==> src/rtl/load_store_unit.sv <==
// load_store_unit
//   Accepts one load/store request at a time and routes it to data memory,
//   to the UART transmit register, or to the hardware counter. Misaligned,
//   reserved-size and out-of-window requests are rejected without touching
//   memory or the UART.
//
// Ports
//   clk, rst                 clock, synchronous active-high reset
//   req_valid/req_ready      request handshake (ready only while idle)
//   req_op[3:0]              bit3 store, bit2 unsigned load, bits1:0 size
//   req_addr[31:0]           byte address
//   req_wdata[31:0]          store data
//   resp_valid               one-cycle response strobe
//   resp_rdata[31:0]         load result (0 for stores and errors)
//   resp_err                 request was rejected
//   mem_req/mem_gnt          data-memory request handshake
//   mem_we[3:0]              byte-lane write enables (0 for loads)
//   mem_addr[ADDR_W-1:0]     word address relative to DATA_BASE
//   mem_wdata[31:0]          store data replicated across lanes
//   mem_rvalid/mem_rdata     load return data
//   uart_valid/uart_ready    UART transmit handshake, uart_data[7:0] byte
//   hc_value[31:0]           free-running hardware counter
module load_store_unit #(
  parameter logic [31:0] DATA_BASE = 32'h0001_0000,
  parameter int          ADDR_W    = 14,
  parameter logic [31:0] UART_ADDR = 32'h0002_0000,
  parameter logic [31:0] HC_ADDR   = 32'h0002_0004
) (
  input  logic              clk,
  input  logic              rst,
  input  logic              req_valid,
  output logic              req_ready,
  input  logic [3:0]        req_op,
  input  logic [31:0]       req_addr,
  input  logic [31:0]       req_wdata,
  output logic              resp_valid,
  output logic [31:0]       resp_rdata,
  output logic              resp_err,
  output logic              mem_req,
  input  logic              mem_gnt,
  output logic [3:0]        mem_we,
  output logic [ADDR_W-1:0] mem_addr,
  output logic [31:0]       mem_wdata,
  input  logic              mem_rvalid,
  input  logic [31:0]       mem_rdata,
  output logic              uart_valid,
  output logic [7:0]        uart_data,
  input  logic              uart_ready,
  input  logic [31:0]       hc_value
);

  typedef enum logic [2:0] {IDLE, MEM_REQ, MEM_WAIT, UART, RESP} state_t;

  state_t      state_q, state_d;
  logic [3:0]  op_q, op_d;
  logic [31:0] addr_q, addr_d;
  logic [31:0] wdata_q, wdata_d;
  logic [31:0] rdata_q, rdata_d;
  logic        err_q, err_d;

  // Decode of the incoming request, used only at acceptance.
  logic        req_store, req_is_uart, req_is_hc, req_in_range, req_error;
  logic [31:0] req_off;

  always_comb begin
    req_store    = req_op[3];
    req_is_uart  = (req_addr == UART_ADDR);
    req_is_hc    = (req_addr == HC_ADDR);
    req_off      = req_addr - DATA_BASE;
    // Unsigned offset test also rejects addresses below DATA_BASE (wrap).
    req_in_range = ((req_off >> (ADDR_W + 2)) == 32'd0);
    req_error    = (req_op[1:0] == 2'b11)
                 | ((req_op[1:0] == 2'b01) & req_addr[0])
                 | ((req_op[1:0] == 2'b10) & (req_addr[1:0] != 2'b00))
                 | (!req_is_uart & !req_is_hc & !req_in_range)
                 | (req_is_hc & !req_store & (req_op[1:0] != 2'b10));
  end

  // Load data extraction: shift the addressed lane down to bit 0. Word
  // loads are always aligned, so the shift is zero and the word passes.
  logic [31:0] lane_data, load_ext;

  always_comb begin
    lane_data = mem_rdata >> {addr_q[1:0], 3'b000};
    case (op_q[1:0])
      2'b00:   load_ext = op_q[2] ? {24'd0, lane_data[7:0]}
                                  : {{24{lane_data[7]}}, lane_data[7:0]};
      2'b01:   load_ext = op_q[2] ? {16'd0, lane_data[15:0]}
                                  : {{16{lane_data[15]}}, lane_data[15:0]};
      default: load_ext = lane_data;
    endcase
  end

  always_ff @(posedge clk) begin
    if (rst) begin
      state_q <= IDLE;
      op_q    <= 4'd0;
      addr_q  <= 32'd0;
      wdata_q <= 32'd0;
      rdata_q <= 32'd0;
      err_q   <= 1'b0;
    end else begin
      state_q <= state_d;
      op_q    <= op_d;
      addr_q  <= addr_d;
      wdata_q <= wdata_d;
      rdata_q <= rdata_d;
      err_q   <= err_d;
    end
  end

  // Next-state and Moore outputs. Every output is zero unless the current
  // state owns it.
  always_comb begin
    state_d    = state_q;
    op_d       = op_q;
    addr_d     = addr_q;
    wdata_d    = wdata_q;
    rdata_d    = rdata_q;
    err_d      = err_q;
    req_ready  = 1'b0;
    resp_valid = 1'b0;
    resp_rdata = 32'd0;
    resp_err   = 1'b0;
    mem_req    = 1'b0;
    mem_we     = 4'd0;
    mem_addr   = '0;
    mem_wdata  = 32'd0;
    uart_valid = 1'b0;
    uart_data  = 8'd0;

    case (state_q)
      IDLE: begin
        req_ready = 1'b1;
        if (req_valid) begin
          op_d    = req_op;
          addr_d  = req_addr;
          wdata_d = req_wdata;
          rdata_d = 32'd0;
          err_d   = 1'b0;
          if (req_error) begin
            err_d   = 1'b1;
            state_d = RESP;
          end else if (req_is_uart) begin
            state_d = req_store ? UART : RESP;
          end else if (req_is_hc) begin
            // Counter is sampled here so the response reflects acceptance time.
            if (!req_store) rdata_d = hc_value;
            state_d = RESP;
          end else begin
            state_d = MEM_REQ;
          end
        end
      end

      MEM_REQ: begin
        mem_req  = 1'b1;
        mem_addr = ADDR_W'((addr_q - DATA_BASE) >> 2);
        if (op_q[3]) begin
          case (op_q[1:0])
            2'b00:   begin
              mem_we    = 4'b0001 << addr_q[1:0];
              mem_wdata = {4{wdata_q[7:0]}};
            end
            2'b01:   begin
              mem_we    = 4'b0011 << addr_q[1:0];
              mem_wdata = {2{wdata_q[15:0]}};
            end
            default: begin
              mem_we    = 4'b1111;
              mem_wdata = wdata_q;
            end
          endcase
        end
        if (mem_gnt) state_d = op_q[3] ? RESP : MEM_WAIT;
      end

      // Only reached after the grant cycle, so a same-cycle rvalid is never seen.
      MEM_WAIT: begin
        if (mem_rvalid) begin
          rdata_d = load_ext;
          state_d = RESP;
        end
      end

      UART: begin
        uart_valid = 1'b1;
        uart_data  = wdata_q[7:0];
        if (uart_ready) state_d = RESP;
      end

      RESP: begin
        resp_valid = 1'b1;
        resp_rdata = rdata_q;
        resp_err   = err_q;
        state_d    = IDLE;
      end

      default: state_d = IDLE;
    endcase
  end

endmodule

==> config.mk <==
export PLATFORM = ihp-sg13g2
export DESIGN_NAME = load_store_unit
export DESIGN_NICKNAME = d
export VERILOG_FILES = /design/src/rtl/load_store_unit.sv
export SDC_FILE = /design/constraint.sdc
export NUM_CORES = 1
export LEC_CHECK = 0
export BUFFER_PORTS_ARGS = -buffer_cell sg13g2_buf_2
export CAP_MARGIN = 20
export CORE_MARGIN = 22
export CORE_UTILIZATION = 30
export CTS_CLUSTER_SIZE = 4
export DETAILED_ROUTE_END_ITERATION = 7
export GPL_TIMING_DRIVEN = 0
export PLACE_DENSITY_LB_ADDON = 0.12
export RECOVER_POWER = 50
export SETUP_SLACK_MARGIN = 0.02
export SYNTH_ARGS = -nofsm -noshare
export SYNTH_HDL_FRONTEND = slang
export SYNTH_SLANG_ARGS = --single-unit
==> constraint.sdc <==
create_clock -name clk -period 1.23 [get_ports clk]
set_input_delay 0 -clock clk [delete_from_list [all_inputs] [get_ports clk]]
set_output_delay 0 -clock clk [all_outputs]
set_load 0.01 [all_outputs]
# Yosys cells after proc, flatten, opt, wreduce, memory -nomap -nowiden
# Cells that the tools add are included.
dict set report totals {
  register_bits 88
  in_bits 138
  out_inout_bits 95
}
dict set report op_classes {
  n_addsub 2
  n_eq_ne 15
  shifts 3
  muxes 35
  bitwise 10
  n_reduce_logical 12
}
# cell n
set ops {}
lappend ops {{32-bit two-way mux} 11}
lappend ops {{32-bit case mux with 2 select lines} 3}
lappend ops {{32-bit by 18-bit == test with 1-bit output (second input constant)} 2}
lappend ops {{32-bit logical NOT} 1}
lappend ops {{32-bit by 5-bit right shift with 32-bit output} 1}
lappend ops {{32-bit by 17-bit subtractor with 32-bit output (second input constant)} 1}
lappend ops {{3-bit two-way mux} 9}
lappend ops {{16-bit by 1-bit subtractor with 16-bit output (second input constant)} 1}
lappend ops {{14-bit two-way mux} 1}
lappend ops {{3-bit case mux with 4 select lines} 1}
lappend ops {{2-bit inequality test (second input constant)} 5}
lappend ops {{4-bit two-way mux} 2}
lappend ops {{8-bit two-way mux} 1}
lappend ops {{4-bit case mux with 2 select lines} 1}
lappend ops {{1-bit AND} 6}
lappend ops {{3-bit by 2-bit == test with 1-bit output (second input constant)} 2}
lappend ops {{1-bit two-way mux} 6}
lappend ops {{2-bit by 1-bit == test with 1-bit output (second input constant)} 2}
lappend ops {{2-bit == test (second input constant)} 2}
lappend ops {{1-bit logical NOT} 4}
lappend ops {{1-bit bitwise OR} 4}
lappend ops {{4-bit AND reduction} 1}
lappend ops {{2-bit nonzero test} 2}
lappend ops {{1-bit by 2-bit left shift with 4-bit output (first input constant)} 1}
lappend ops {{7 further kinds} 7}

# Longest topological paths before layout
# Gate-level depths: netlist (run 1).
dict set report depth {
  depth_word 9
  depth_mapped 8
  ltp_nobuf 5
}

# Least setup slack after synthesis (run 1)
# Ideal clock, no wire load.
dict set report synth_path {
  kind {reg-to-reg}
  from {register addr_q[1]}
  to {register rdata_q[10]}
  t_arrival_ns 0.999
  required_ns 1.105
  setup_slack_ns 0.106
  stages_incl_launch_ff 8
  path_buffers 2
  path_cell_list {dfrbpq_1 -> buf_1 -> buf_2 -> mux2_1 -> mux2_2 -> nand2_1 -> a21o_1 -> nand3_1}
}
dict set report synth_via {
  elab_chain_len 5
  elab_cells_between_ends 6
}
# item line_no
set synth_lines {}
lappend synth_lines {{start, declared} 56} ;# logic [31:0] addr_q, addr_d;
lappend synth_lines {{start signal, assigned} 105} ;# addr_q <= addr_d;
lappend synth_lines {{32-bit by 5-bit right shift with 32-bit output (*)} 84} ;# lane_data = mem_rdata >> {addr_q[1:0], 3'b000};
lappend synth_lines {{32-bit two-way mux (on tied branches)} {88, 86}}
lappend synth_lines {{32-bit case mux with 2 select lines (*)} 85} ;# case (op_q[1:0])
lappend synth_lines {{32-bit two-way mux (*)} 180} ;# if (mem_rvalid) begin
lappend synth_lines {{32-bit case mux with 2 select lines (*)} 132} ;# case (state_q)
lappend synth_lines {{end signal, assigned} 107} ;# rdata_q <= rdata_d;
lappend synth_lines {{end, declared} 58} ;# logic [31:0] rdata_q, rdata_d;
# Mark *: on every way between the ends. The rest lies on a longest branch, timed or not. The select of a mux whose other input is x is not followed.
# A chain may end at the register's enable or synchronous reset.

# Final worst setup path (run 1)
dict set report layout_path {
  from {register state_q[1]}
  to {output port mem_addr[9]}
}
dict set report layout_via {
  elab_chain_len 2
}
# item line_no
set layout_lines {}
lappend layout_lines {{start, declared} 54} ;# state_t state_q, state_d;
lappend layout_lines {{start signal, assigned} 103} ;# state_q <= state_d;
lappend layout_lines {{3-bit by 1-bit == test with 1-bit output} 132}
lappend layout_lines {{14-bit two-way mux} 132}
lappend layout_lines {{end, declared} 42} ;# output logic [ADDR_W-1:0] mem_addr,
# No other way between the ends.

==> results of run 1 <==
area by class of cell:
cell class | instances | area, µm²
Fill cell | 1929 | 14900
Multi-Input combinational cell | 617 | 6330
Timing Repair Buffer | 463 | 6243
Sequential cell | 88 | 4322
Buffer | 65 | 1720
Clock buffer | 17 | 749.3
Tie cell | 88 | 638.7
Inverter | 13 | 78.02
Clock inverter | 8 | 43.55
synthesized netlist by cell type, types with 8 or more instances:
cell,instances,area share
a21o_1,9,0.011
a21oi_1,145,0.12
a221oi_1,13,0.018
a22oi_1,9,0.0091
and2_1,81,0.068
buf_1,37,0.025
buf_2,16,0.013
buf_8,11,0.024
dfrbpq_1,88,0.40
inv_1,13,0.0066
mux2_1,14,0.024
nand2_1,141,0.095
nand2b_1,9,0.0076
nand3_1,40,0.034
nand4_1,12,0.012
nor2_1,40,0.027
nor2b_1,23,0.019
nor3_1,14,0.012
nor4_1,8,0.0081
o21ai_1,42,0.035
worst register-to-register path: stages (launching register included):
cell	delay, ns
dfrbpq_2	0.20
buf_1	0.08
mux2_2	0.19
buf_2	0.08
and2_2	0.11
buf_8	0.09
buf_16	0.08
buf_16	0.07
buf_16	0.07
o21ai_1	0.10
a21oi_1	0.06
metal layers:
layer / track usage / part of all wire / vias to the layer above / wire length [µm]
Metal5: 0 / 0.00025 / - / 10
Metal4: 0.003785 / 0.036 / 2 / 1431
Metal3: 0.1600 / 0.47 / 175 / 18740
Metal2: 0.2224 / 0.50 / 3433 / 20080
Metal1: - / - / 3838 / -
kinds of logic after synthesis:
group / after synthesis
DFF: 88
other: 1
muxes: 15
AOI/OAI and AO/OA: 218
buffers and inverters: 83
and+or+nand+nor: 384
cell usage in the layout (no fill, tap or decap), types with 2 or more instances in the layout:
| cell | Yosys | final |
|---|---|---|
| o21ai_1 | 42 | 42 |
| buf_16 | 0 | 67 |
| nor3_2 | 0 | 7 |
| dlygate4sd3_1 | 0 | 91 |
| mux2_1 | 14 | 13 |
| a221oi_1 | 13 | 13 |
| and2_1 | 81 | 80 |
| mux2_2 | 1 | 2 |
| nor2_2 | 2 | 28 |
| nor2b_2 | 0 | 2 |
| nor4_2 | 3 | 5 |
| buf_1 | 37 | 72 |
| dlygate4sd2_1 | 2 | 2 |
| dfrbpq_1 | 88 | 82 |
| a21o_1 | 9 | 9 |
| or3_1 | 3 | 3 |
| nor2b_1 | 23 | 21 |
| or2_1 | 4 | 4 |
| a21oi_1 | 145 | 92 |
| dfrbpq_2 | 0 | 6 |
| nor2_1 | 40 | 14 |
| nand2b_1 | 9 | 8 |
| a21oi_2 | 0 | 53 |
| buf_4 | 4 | 5 |
| tiehi | 1 | 88 |
| a22oi_1 | 9 | 9 |
| buf_2 | 16 | 255 |
| nand2_1 | 141 | 78 |
| nor3_1 | 14 | 7 |
| nand4_1 | 12 | 12 |
| nor4_1 | 8 | 6 |
| buf_8 | 11 | 53 |
| nand3_1 | 40 | 40 |
| nand2_2 | 1 | 64 |
| inv_1 | 13 | 19 |
sequential cells by signal, indices dropped and copies added, names as in the netlist:
| name | cells |
|---|---|
| addr_q | 16 |
| err_q | 1 |
| op_q | 4 |
| rdata_q | 32 |
| state_q | 3 |
| wdata_q | 32 |
power by group through the flow:
stage | clock [mW] | combinational (mW) | sequential [mW]
2_1_floorplan | 0 | 2.20 | 5.01
3_3_place_gp | 0 | 3.30 | 5.15
3_5_place_dp | 0 | 3.56 | 5.16
4_1_cts | 3.00 | 5.71 | 5.16
5_1_grt | 3.11 | 8.02 | 5.23
6_report | 2.93 | 7.56 | 5.16
timing repair:
item                                   in CTS  in global routing
hold buffers                               91                  0
setup buffers                              35                 46
cloned                                      0                  0
pin swaps                                  48                113
setup endpoints to repair                 182                167
resized for setup                         248                208
endpoints found under the hold margin      83                  0
metrics by stage:
stage	TNS [ns]	setup WS (ns)
finish	-0.7976	-0.02788
global route	-10.07	-0.1147
CTS	-0.9908	-0.04480
detailed placement	-43.88	-0.4830
global placement	-15.60	-0.2356
floorplan	0	0.1064
worst min-delay path by stage:
stage	startpoint	end	slack [ns]	cells past startpoint
after detailed placement	req_wdata[3]	wdata_q[3]$_SDFFE_PP0P_	0.17	3
after floorplan	req_addr[0]	addr_q[0]$_SDFFE_PP0P_	0.11	2
final	rst	rdata_q[9]$_SDFFE_PP0P_	0.02	4
after CTS	hc_value[19]	rdata_q[19]$_SDFFE_PP0P_	0.0001	5
after global placement	req_wdata[18]	wdata_q[18]$_SDFFE_PP0P_	0.17	3
after global routing	mem_rdata[24]	rdata_q[24]$_SDFFE_PP0P_	0.02	3
==> out/results.ini, run 1 <==
[yosys]
synth_comb_area_leader = simple AND/OR/NAND/NOR gates
synth_ff_type = dfrbpq_1
yosysWarnings = 1
ys_ff_latch = 88
synth_compound_area_frac = 0.1946
yosysSeqAreaShare = 0.3999
synth.mux.area_fraction = 0.02542
netlist_area_um2 = 10780
synth_xor_area_frac = 0
syn_area_per_cell_um2 = 13.66
synth_cells = 789
synth-simple-area-share = 0.3023
ys_types = 32

[setup_path]
critPathLaunchType = flip-flop
path_buf_inv = 8
worst-setup-path-type = flip-flop to output pin
regToRegSetupSlack_ns = -0.03
reg2regPathDepth = 10
path_cells = buf_8, buf_16, nor2_2, buf_1, buf_2, buf_8, buf_16, buf_16, and2_1, buf_2
cp-endpoint = mem_addr[9]
cp_slowest_cell = dfrbpq_2
r2r_end = rdata_q[3]$_SDFFE_PP0P_
required_ns = 1.23
crit_top_cell = buf_16
path_max_fanout = 8
reg2reg_from = state_q[1]$_SDFFE_PP0P_
worstSetupPathDepth = 10
worstSetupEndpointType = output pin
worstSetupStartpoint = state_q[1]$_SDFFE_PP0P_
worst_path_largest_cell_delay_ns = 0.19
cp_top_family = buffers and inverters
critPathArrivalTime_ns = 1.26

[routing]
route.vias.total = 7448
first_pass_iters = 4
wl_per_cell_um = 29.62
antenna_left = 0
routed_via_density = 5.481
route.detailed.drc = 0
drt_iter0_drc = 330
totalWireLength_um = 40260

[pwr]
worst_ir_drop_vdd_uv = 27770
power_density_nw_per_um2 = 777.6
clockPowerShare = 0.187
fin_total_pwr_mw = 15.65
p_int_mw = 11.24
seqPwrFrac = 0.330
p_switching_mw = 4.411
switching_share = 0.2819
p_comb_frac = 0.483
p_leak_nw = 1136

[floorplan]
core_um2 = 35030
rows = 49
die_w_um = 233.6
dieArea_um2 = 54550
die_h_um = 233.6
ios = 233
tap_cells = 0
start_util = 0.3077

[clock_tree]
h-tree-depth = 4
clkLatencyLatePin_ns = 0.30
clk_pin_slew_ns = 0.03
cts_root_buffer = buf_8
cts_tree = built
numClockSinks = 88
cts_inserted_buffers = 17
cts_buffer_depth = 2

[global_routing]
grt_pass1_wl_um = 57570
grt_pass1_vias = 7755
overflow = 0
grt_usage = 0.09492
antenna_found_initial = 0
grt_start_max_net_pins = 17

[sta]
final_max_slew_viol_count = 0
finalClockSkew_ns = 0.005826
worst_slew_pin_slew_ns = 0.3311
clock.fmax_mhz = 795.0
finalHoldWorstSlack_ns = 0.02470
final-setup-viol-count = 58
rsz0062_at_grt = true
setup_slack_ns = -0.02788
hold_violations = 0
fin_crit_sh = 1.023
drv_fanout = 1
slew_headroom = 0.8679
finalCriticalPeriod_ns = 1.258

[layout]
drive_gt1_frac = 0.4054
area_growth_syn_to_layout_pct = 86.70
antenna_cells = 0
fin_nets = 1491
fin_util = 0.5745
finalNonFillerCells = 1359
design_area_um2 = 20130

[place]
placed_cells = 1168
portBuffers = 231
placed_cell_area_um2 = 13950
gp_congestion = 0.5913
dp_hpwl_um = 30800

[min_path]
min-delay-path-class = input pin to flip-flop

[run]
cap_violations = 0

[outcome]
status = complete, but fails checks
violations = fanout limit, setup timing

(Power assumes the default switching activity.)
==> run 2, diff against run 1 <==
Settings changed: ABC_AREA from default to 1.
==> run 2 against run 1 <==
The run still ends with fanout limit, setup timing unresolved. Largest power group unchanged. Setup slack worse by 0.062 ns. Cell area down 6.6%. Core utilization down 3.1 points. Critical endpoint is now rdata_q[8]$_SDFFE_PP0P_. Sequential power up 12%. Register-to-register slack worse by 0.06 ns.
==> out/results.ini, run 2 <==
[outcome]
status = complete, but fails checks
violations = fanout limit, setup timing

[sta]
hold_violations = 0  ; unchanged
fin_crit_sh = 1.073  ; +0.05050
worst_slew_pin_slew_ns = 0.3155  ; -0.01568 ns
setup_slack_ns = -0.08999  ; -0.06211 ns
clock.fmax_mhz = 757.6  ; -4.7%
finalCriticalPeriod_ns = 1.320  ; +0.06211 ns
drv_fanout = 1  ; unchanged
finalClockSkew_ns = 0.004958  ; -0.0008678 ns
slew_headroom = 0.8742  ; +0.006252
final-setup-viol-count = 103  ; +78%
rsz0062_at_grt = true
final_max_slew_viol_count = 0  ; unchanged

[yosys]
synth_comb_area_leader = compound AO/OA/AOI/OAI gates
synth_top_area_frac = 0.4102  ; +0.01028
syn_area_per_cell_um2 = 13.10  ; -4.1%
synth_compound_area_frac = 0.2396  ; +0.04508
yosysMostFrequentCell = a21oi_1
synth_ff_type = dfrbpq_1
synthTopCellsByArea = dfrbpq_1, a21oi_1, o21ai_1
synth.mux.area_fraction = 0.01209  ; -0.01333
synth_largest_area_cell = dfrbpq_1
synth_common_cells = a21oi_1, o21ai_1, dfrbpq_1
ys_ff_latch = 88  ; unchanged
yosysSeqAreaShare = 0.4102  ; +0.01028
yosysWarnings = 1  ; unchanged
netlist_area_um2 = 10510  ; -2.5%
ys_types = 25  ; -22%
synth-simple-area-share = 0.2262  ; -0.07614
synth_cells = 802  ; +1.6%
synth_xor_area_frac = 0  ; unchanged

[pwr]
p_comb_frac = 0.496  ; +0.013
p_switching_mw = 5.345  ; +21%
fin_total_pwr_mw = 17.36  ; +11%
power_density_nw_per_um2 = 923.6  ; +19%
p_int_mw = 12.02  ; +6.9%
seqPwrFrac = 0.333  ; +0.003
worst_ir_drop_vdd_uv = 13340  ; -52%
p_leak_nw = 1145  ; +0.77%
clockPowerShare = 0.171  ; -0.016
switching_share = 0.3079  ; +0.02600

[routing]
antenna_left = 0  ; unchanged
drt_iter0_drc = 378  ; +15%
totalWireLength_um = 39450  ; -2.0%
route.detailed.drc = 0  ; unchanged
first_pass_iters = 4  ; unchanged
wl_per_cell_um = 28.69  ; -3.1%
wirelength_metal2_um = 20830  ; +3.7%
wl_metal4_um = 1212  ; -15%
top_layer_used = Metal5
wl_metal3_um = 17400  ; -7.2%
routed_via_density = 5.291  ; -3.5%
route.vias.total = 7275  ; -2.3%

[min_path]
min-delay-path-class = input pin to flip-flop

[setup_path]
regToRegSetupSlack_ns = -0.09  ; -0.06 ns
path_max_fanout = 8  ; unchanged
worst-setup-path-type = flip-flop to flip-flop
critPathLaunchType = flip-flop
worstSetupEndpointType = flip-flop
critPathArrivalTime_ns = 1.50  ; +0.24 ns
required_ns = 1.41  ; +0.18 ns

[clock_tree]
numClockSinks = 88  ; unchanged
cts_buffer_depth = 2  ; unchanged
h-tree-depth = 4  ; unchanged
cts_inserted_buffers = 17  ; unchanged
clkLatencyLatePin_ns = 0.30  ; about the same
cts_tree = built
cts_root_buffer = buf_8
clk_pin_slew_ns = 0.03  ; about the same

[layout]
mostFrequentLayoutCell = buf_2
fin_nets = 1507  ; +1.1%
top_regs = rdata_q (32), wdata_q (32), addr_q (16)
final_cell_mix = buf_2, a21oi_1, buf_1, o21ai_1, tiehi
antenna_cells = 0  ; unchanged
fin_util = 0.5436  ; -0.03097
area_growth_syn_to_layout_pct = 78.88
drive_gt1_frac = 0.3695  ; -0.03599

[global_routing]
overflow = 0  ; unchanged
grt_start_max_net_pins = 17  ; unchanged
grt_usage = 0.09502  ; about the same
antenna_found_initial = 0  ; unchanged
grt_pass1_vias = 7479  ; -3.6%
grt_pass1_wl_um = 56370  ; -2.1%

[floorplan]
rows = 49  ; unchanged
die_w_um = 231.2  ; -1.0%
core_um2 = 34580  ; -1.3%
start_util = 0.3039  ; -0.003862
die_h_um = 231.2  ; -1.0%
tap_cells = 0  ; unchanged
dieArea_um2 = 53440  ; -2.0%
ios = 233  ; unchanged

[run]
cap_violations = 0  ; unchanged

[place]
place_ws_ns = -0.6728  ; -0.1898 ns
dp_hpwl_um = 30730  ; -0.20%
portBuffers = 232  ; +0.43%
gp_congestion = 0.5821  ; -1.6%

## run 2: worst max-delay path: stages (launching register included)
cell and delay [ns]:
dfrbpq_2 0.19, buf_8 0.08, buf_16 0.07, o21ai_1 0.13, o21ai_1 0.09, nand2b_1 0.12
buf_8 0.11, buf_16 0.07, buf_16 0.07, buf_1 0.07, nand2_2 0.03, a21oi_2 0.07
a21oi_2 0.08
## run 2: what timing repair did
item                                    4_1_cts  5_1_grt
hold buffers                                 85        0
hold endpoints to repair                     85        0
pin swaps                                    36       34
endpoints found under the setup margin      179      164
gates resized for setup                     241      124
setup buffers                                74       32
## run 2: per-stage QoR
stage | hold slack, ns | setup TNS [ns] | area, µm² | std cells
after detailed placement | 0.1672 | -44.59 | 13710 | 1185
after global placement | 0.1667 | -8.584 | 13250 | 1121
after floorplan | 0.09951 | 0 | 11140 | 889
after CTS | 0.004951 | -4.871 | 17950 | 1357
after global routing | 0.005379 | -16.96 | 18800 | 1375
final | 0.02188 | -2.774 | 18800 | 1375
## run 2: power by group through the flow
stage / Clock [mW] / Combinational [mW] / Sequential, mW
floorplan: 0 / 3.06 / 5.64
global placement: 0 / 4.49 / 5.76
detailed placement: 0 / 4.86 / 5.78
CTS: 3.04 / 7.64 / 5.76
global route: 3.15 / 9.23 / 5.87
finish: 2.97 / 8.61 / 5.78
## run 2: worst paths after layout
check        cells after the start                   start                 endpoint
max                             12  addr_q[0]$_SDFFE_PP0P_  rdata_q[8]$_SDFFE_PP0P_
min                              5            mem_rdata[5]  rdata_q[5]$_SDFFE_PP0P_
max reg2reg                     12  addr_q[0]$_SDFFE_PP0P_  rdata_q[8]$_SDFFE_PP0P_
min reg2reg                      2  addr_q[8]$_SDFFE_PP0P_   addr_q[8]$_SDFFE_PP0P_
## run 2: cell families after synthesis
group | after synthesis
compound gates | 271
buf+inv | 147
flops | 88
mux | 7
other cells | 1
simple gates | 288
## run 2: final cells by class
cell class                      count  area (µm²)
Fill cell                        2010       15790
Timing Repair Buffer              467        5853
Multi-Input combinational cell    566        5534
Sequential cell                    88        4320
Buffer                             59        1127
Clock buffer                       17       749.3
Tie cell                           88       638.7
Inverter                           82       533.4
Clock inverter                      8       43.55
## run 2: metal layers
metal | global-route usage | up-vias
Metal3 | 0.1520 | 153
Metal5 | 0 | -
Metal2 | 0.2334 | 3309
Metal1 | - | 3805
Metal4 | 0.003912 | 8
==> run 3, diff against run 2 <==
Settings changed: PLACE_DENSITY from default to 0.61, PLACE_DENSITY_LB_ADDON 0.12 to default.
==> run 3 against run 2 <==
The run still ends with fanout limit, setup timing unresolved. Clock skew decreased by 0.0013 ns. Count of clock-buffer cells in the layout unchanged. Combinational power up 6.7%. Clock power barely moved. Core utilization is 0.76 points higher. Largest cell class unchanged.
==> out/results.ini, run 3 (synthesis results as in run 2) <==
[clock_tree]
cts_root_buffer = buf_8
cts_buffer_depth = 2  ; unchanged
clk_pin_slew_ns = 0.03  ; about the same
clkLatencyLatePin_ns = 0.30  ; about the same
cts_inserted_buffers = 17  ; unchanged
numClockSinks = 88  ; unchanged
cts_tree = built
h-tree-depth = 4  ; unchanged

[layout]
mostFrequentLayoutCell = buf_2
top_regs = rdata_q (32), wdata_q (32), addr_q (16)
area_growth_syn_to_layout_pct = 81.37
drive_gt1_frac = 0.3918  ; +0.02239
antenna_cells = 0  ; unchanged
fin_nets = 1505  ; -0.13%
final_cell_mix = buf_2, buf_1, o21ai_1
finalNonFillerCells = 1373  ; -0.15%
fin_util = 0.5511  ; +0.007554

[sta]
finalCriticalPeriod_ns = 1.338  ; +0.01794 ns
setup_slack_ns = -0.1079  ; -0.01794 ns
hold_violations = 0  ; unchanged
worst_slew_pin_slew_ns = 0.2694  ; -0.04606 ns
clock.fmax_mhz = 747.4  ; -1.3%
finalClockSkew_ns = 0.003637  ; -0.001321 ns
rsz0062_at_grt = true
fin_crit_sh = 1.088  ; +0.01458
final_max_slew_viol_count = 0  ; unchanged
slew_headroom = 0.8926  ; +0.01837
final-setup-viol-count = 72  ; -30%
drv_fanout = 1  ; unchanged
finalHoldWorstSlack_ns = 0.03214  ; +0.01026 ns

[place]
gp_congestion = 0.6073  ; +4.3%
dp_hpwl_um = 30720  ; about the same
placed_cells = 1185  ; unchanged
portBuffers = 232  ; unchanged

[pwr]
power_density_nw_per_um2 = 940.7  ; +1.9%
fin_total_pwr_mw = 17.93  ; +3.3%
p_leak_nw = 1149  ; +0.32%
worst_ir_drop_vdd_uv = 39960  ; +200%

[setup_path]
worst-setup-path-type = flip-flop to flip-flop
path_max_fanout = 8  ; unchanged
cp_top_family = buffers and inverters
crit_top_cell = buf_16
critPathLaunchType = flip-flop
path_cells = buf_8, buf_16, o21ai_1, o21ai_1, nand2b_1, buf_8, buf_16, buf_16, buf_1, nand2_2, a21oi_2, a21oi_2
cp_slowest_cell = dfrbpq_2
worstSetupEndpointType = flip-flop
critPathArrivalTime_ns = 1.51  ; about the same
path_buf_inv = 6  ; unchanged
worst_path_largest_cell_delay_ns = 0.20  ; about the same
regToRegSetupSlack_ns = -0.11  ; -0.02 ns
required_ns = 1.40  ; about the same

[outcome]
violations = fanout limit, setup timing
status = complete, but fails checks

[global_routing]
grt_start_max_net_pins = 17  ; unchanged
antenna_found_initial = 0  ; unchanged
grt_pass1_vias = 7638  ; +2.1%
grt_pass1_wl_um = 57510  ; +2.0%
grt_usage = 0.09591  ; +0.0008933
overflow = 0  ; unchanged

[min_path]
min-delay-path-class = input pin to flip-flop

[floorplan]
rows = 49  ; unchanged
tap_cells = 0  ; unchanged
start_util = 0.3039  ; unchanged
ios = 233  ; unchanged
core_um2 = 34580  ; unchanged
die_h_um = 231.2  ; unchanged
dieArea_um2 = 53440  ; unchanged
die_w_um = 231.2  ; unchanged

[routing]
totalWireLength_um = 40680  ; +3.1%
wirelength_metal2_um = 20840  ; about the same
route.vias.total = 7495  ; +3.0%
wl_metal3_um = 18070  ; +3.8%
wl_metal4_um = 1758  ; +45%
routed_via_density = 5.459  ; +3.2%
route.detailed.drc = 0  ; unchanged
drt_iter0_drc = 348  ; -7.9%
wl_per_cell_um = 29.63  ; +3.3%
first_pass_iters = 4  ; unchanged
antenna_left = 0  ; unchanged

[run]
cap_violations = 0  ; unchanged

[run 3: per-layer routing]
metal / vias up / part of all wire / track usage
Metal1: 3816 / - / -
Metal2: 3438 / 0.51 / 0.2353
Metal3: 239 / 0.44 / 0.1562
Metal4: 2 / 0.043 / 0.0006520
Metal5: - / 0.00034 / 0
[run 3: worst register-to-register path, stage delays in order (launching register included)]
cell and delay, ns:
dfrbpq_2 0.20, buf_8 0.08, buf_16 0.07, o21ai_1 0.12, o21ai_1 0.10, nand2b_1 0.12
buf_8 0.10, buf_16 0.08, buf_16 0.07, buf_1 0.08, nand2_2 0.04, a21oi_2 0.06
a21oi_2 0.08
[run 3: area by class of cell]
| type | count | area [µm²] |
|---|---|---|
| buffer | 63 | 1248 |
| sequential | 88 | 4316 |
| clock buffer | 17 | 749.3 |
| timing repair buffer | 461 | 5821 |
| fill | 1948 | 15520 |
| multi-input combinational | 566 | 5694 |
| clock inverter | 8 | 43.55 |
| tie | 88 | 638.7 |
| inverter | 82 | 549.8 |
[run 3: what timing repair did]
action | in CTS | in global routing
setup endpoints to repair | 179 | 148
endpoints found under the hold margin | 85 | 0
hold buffers | 84 | 0
setup buffers | 64 | 38
resized for setup | 264 | 145
pin swaps | 35 | 35
[run 3: worst paths after layout]
path	depth (start not counted)	from	to
max	12	addr_q[0]$_SDFFE_PP0P_	rdata_q[9]$_SDFFE_PP0P_
min	5	mem_rdata[0]	rdata_q[0]$_SDFFE_PP0P_
max reg2reg	12	addr_q[0]$_SDFFE_PP0P_	rdata_q[9]$_SDFFE_PP0P_
min reg2reg	2	addr_q[4]$_SDFFE_PP0P_	addr_q[4]$_SDFFE_PP0P_
[run 3: metrics by stage]
| stage | setup slack, ns | instance area (µm²) | TNS, ns |
|---|---|---|---|
| floorplan | 0.1526 | 11140 | 0 |
| global placement | -0.1437 | 13250 | -7.564 |
| detailed placement | -0.6407 | 13710 | -42.16 |
| CTS | -0.1610 | 18050 | -3.582 |
| global route | -0.1906 | 19060 | -13.74 |
| finish | -0.1079 | 19060 | -2.875 |
[run 3: report_power, final]
group          switching, mW  internal (mW)
combinational           4.25           4.93
clock                  0.970           1.97
sequential             0.425           5.38
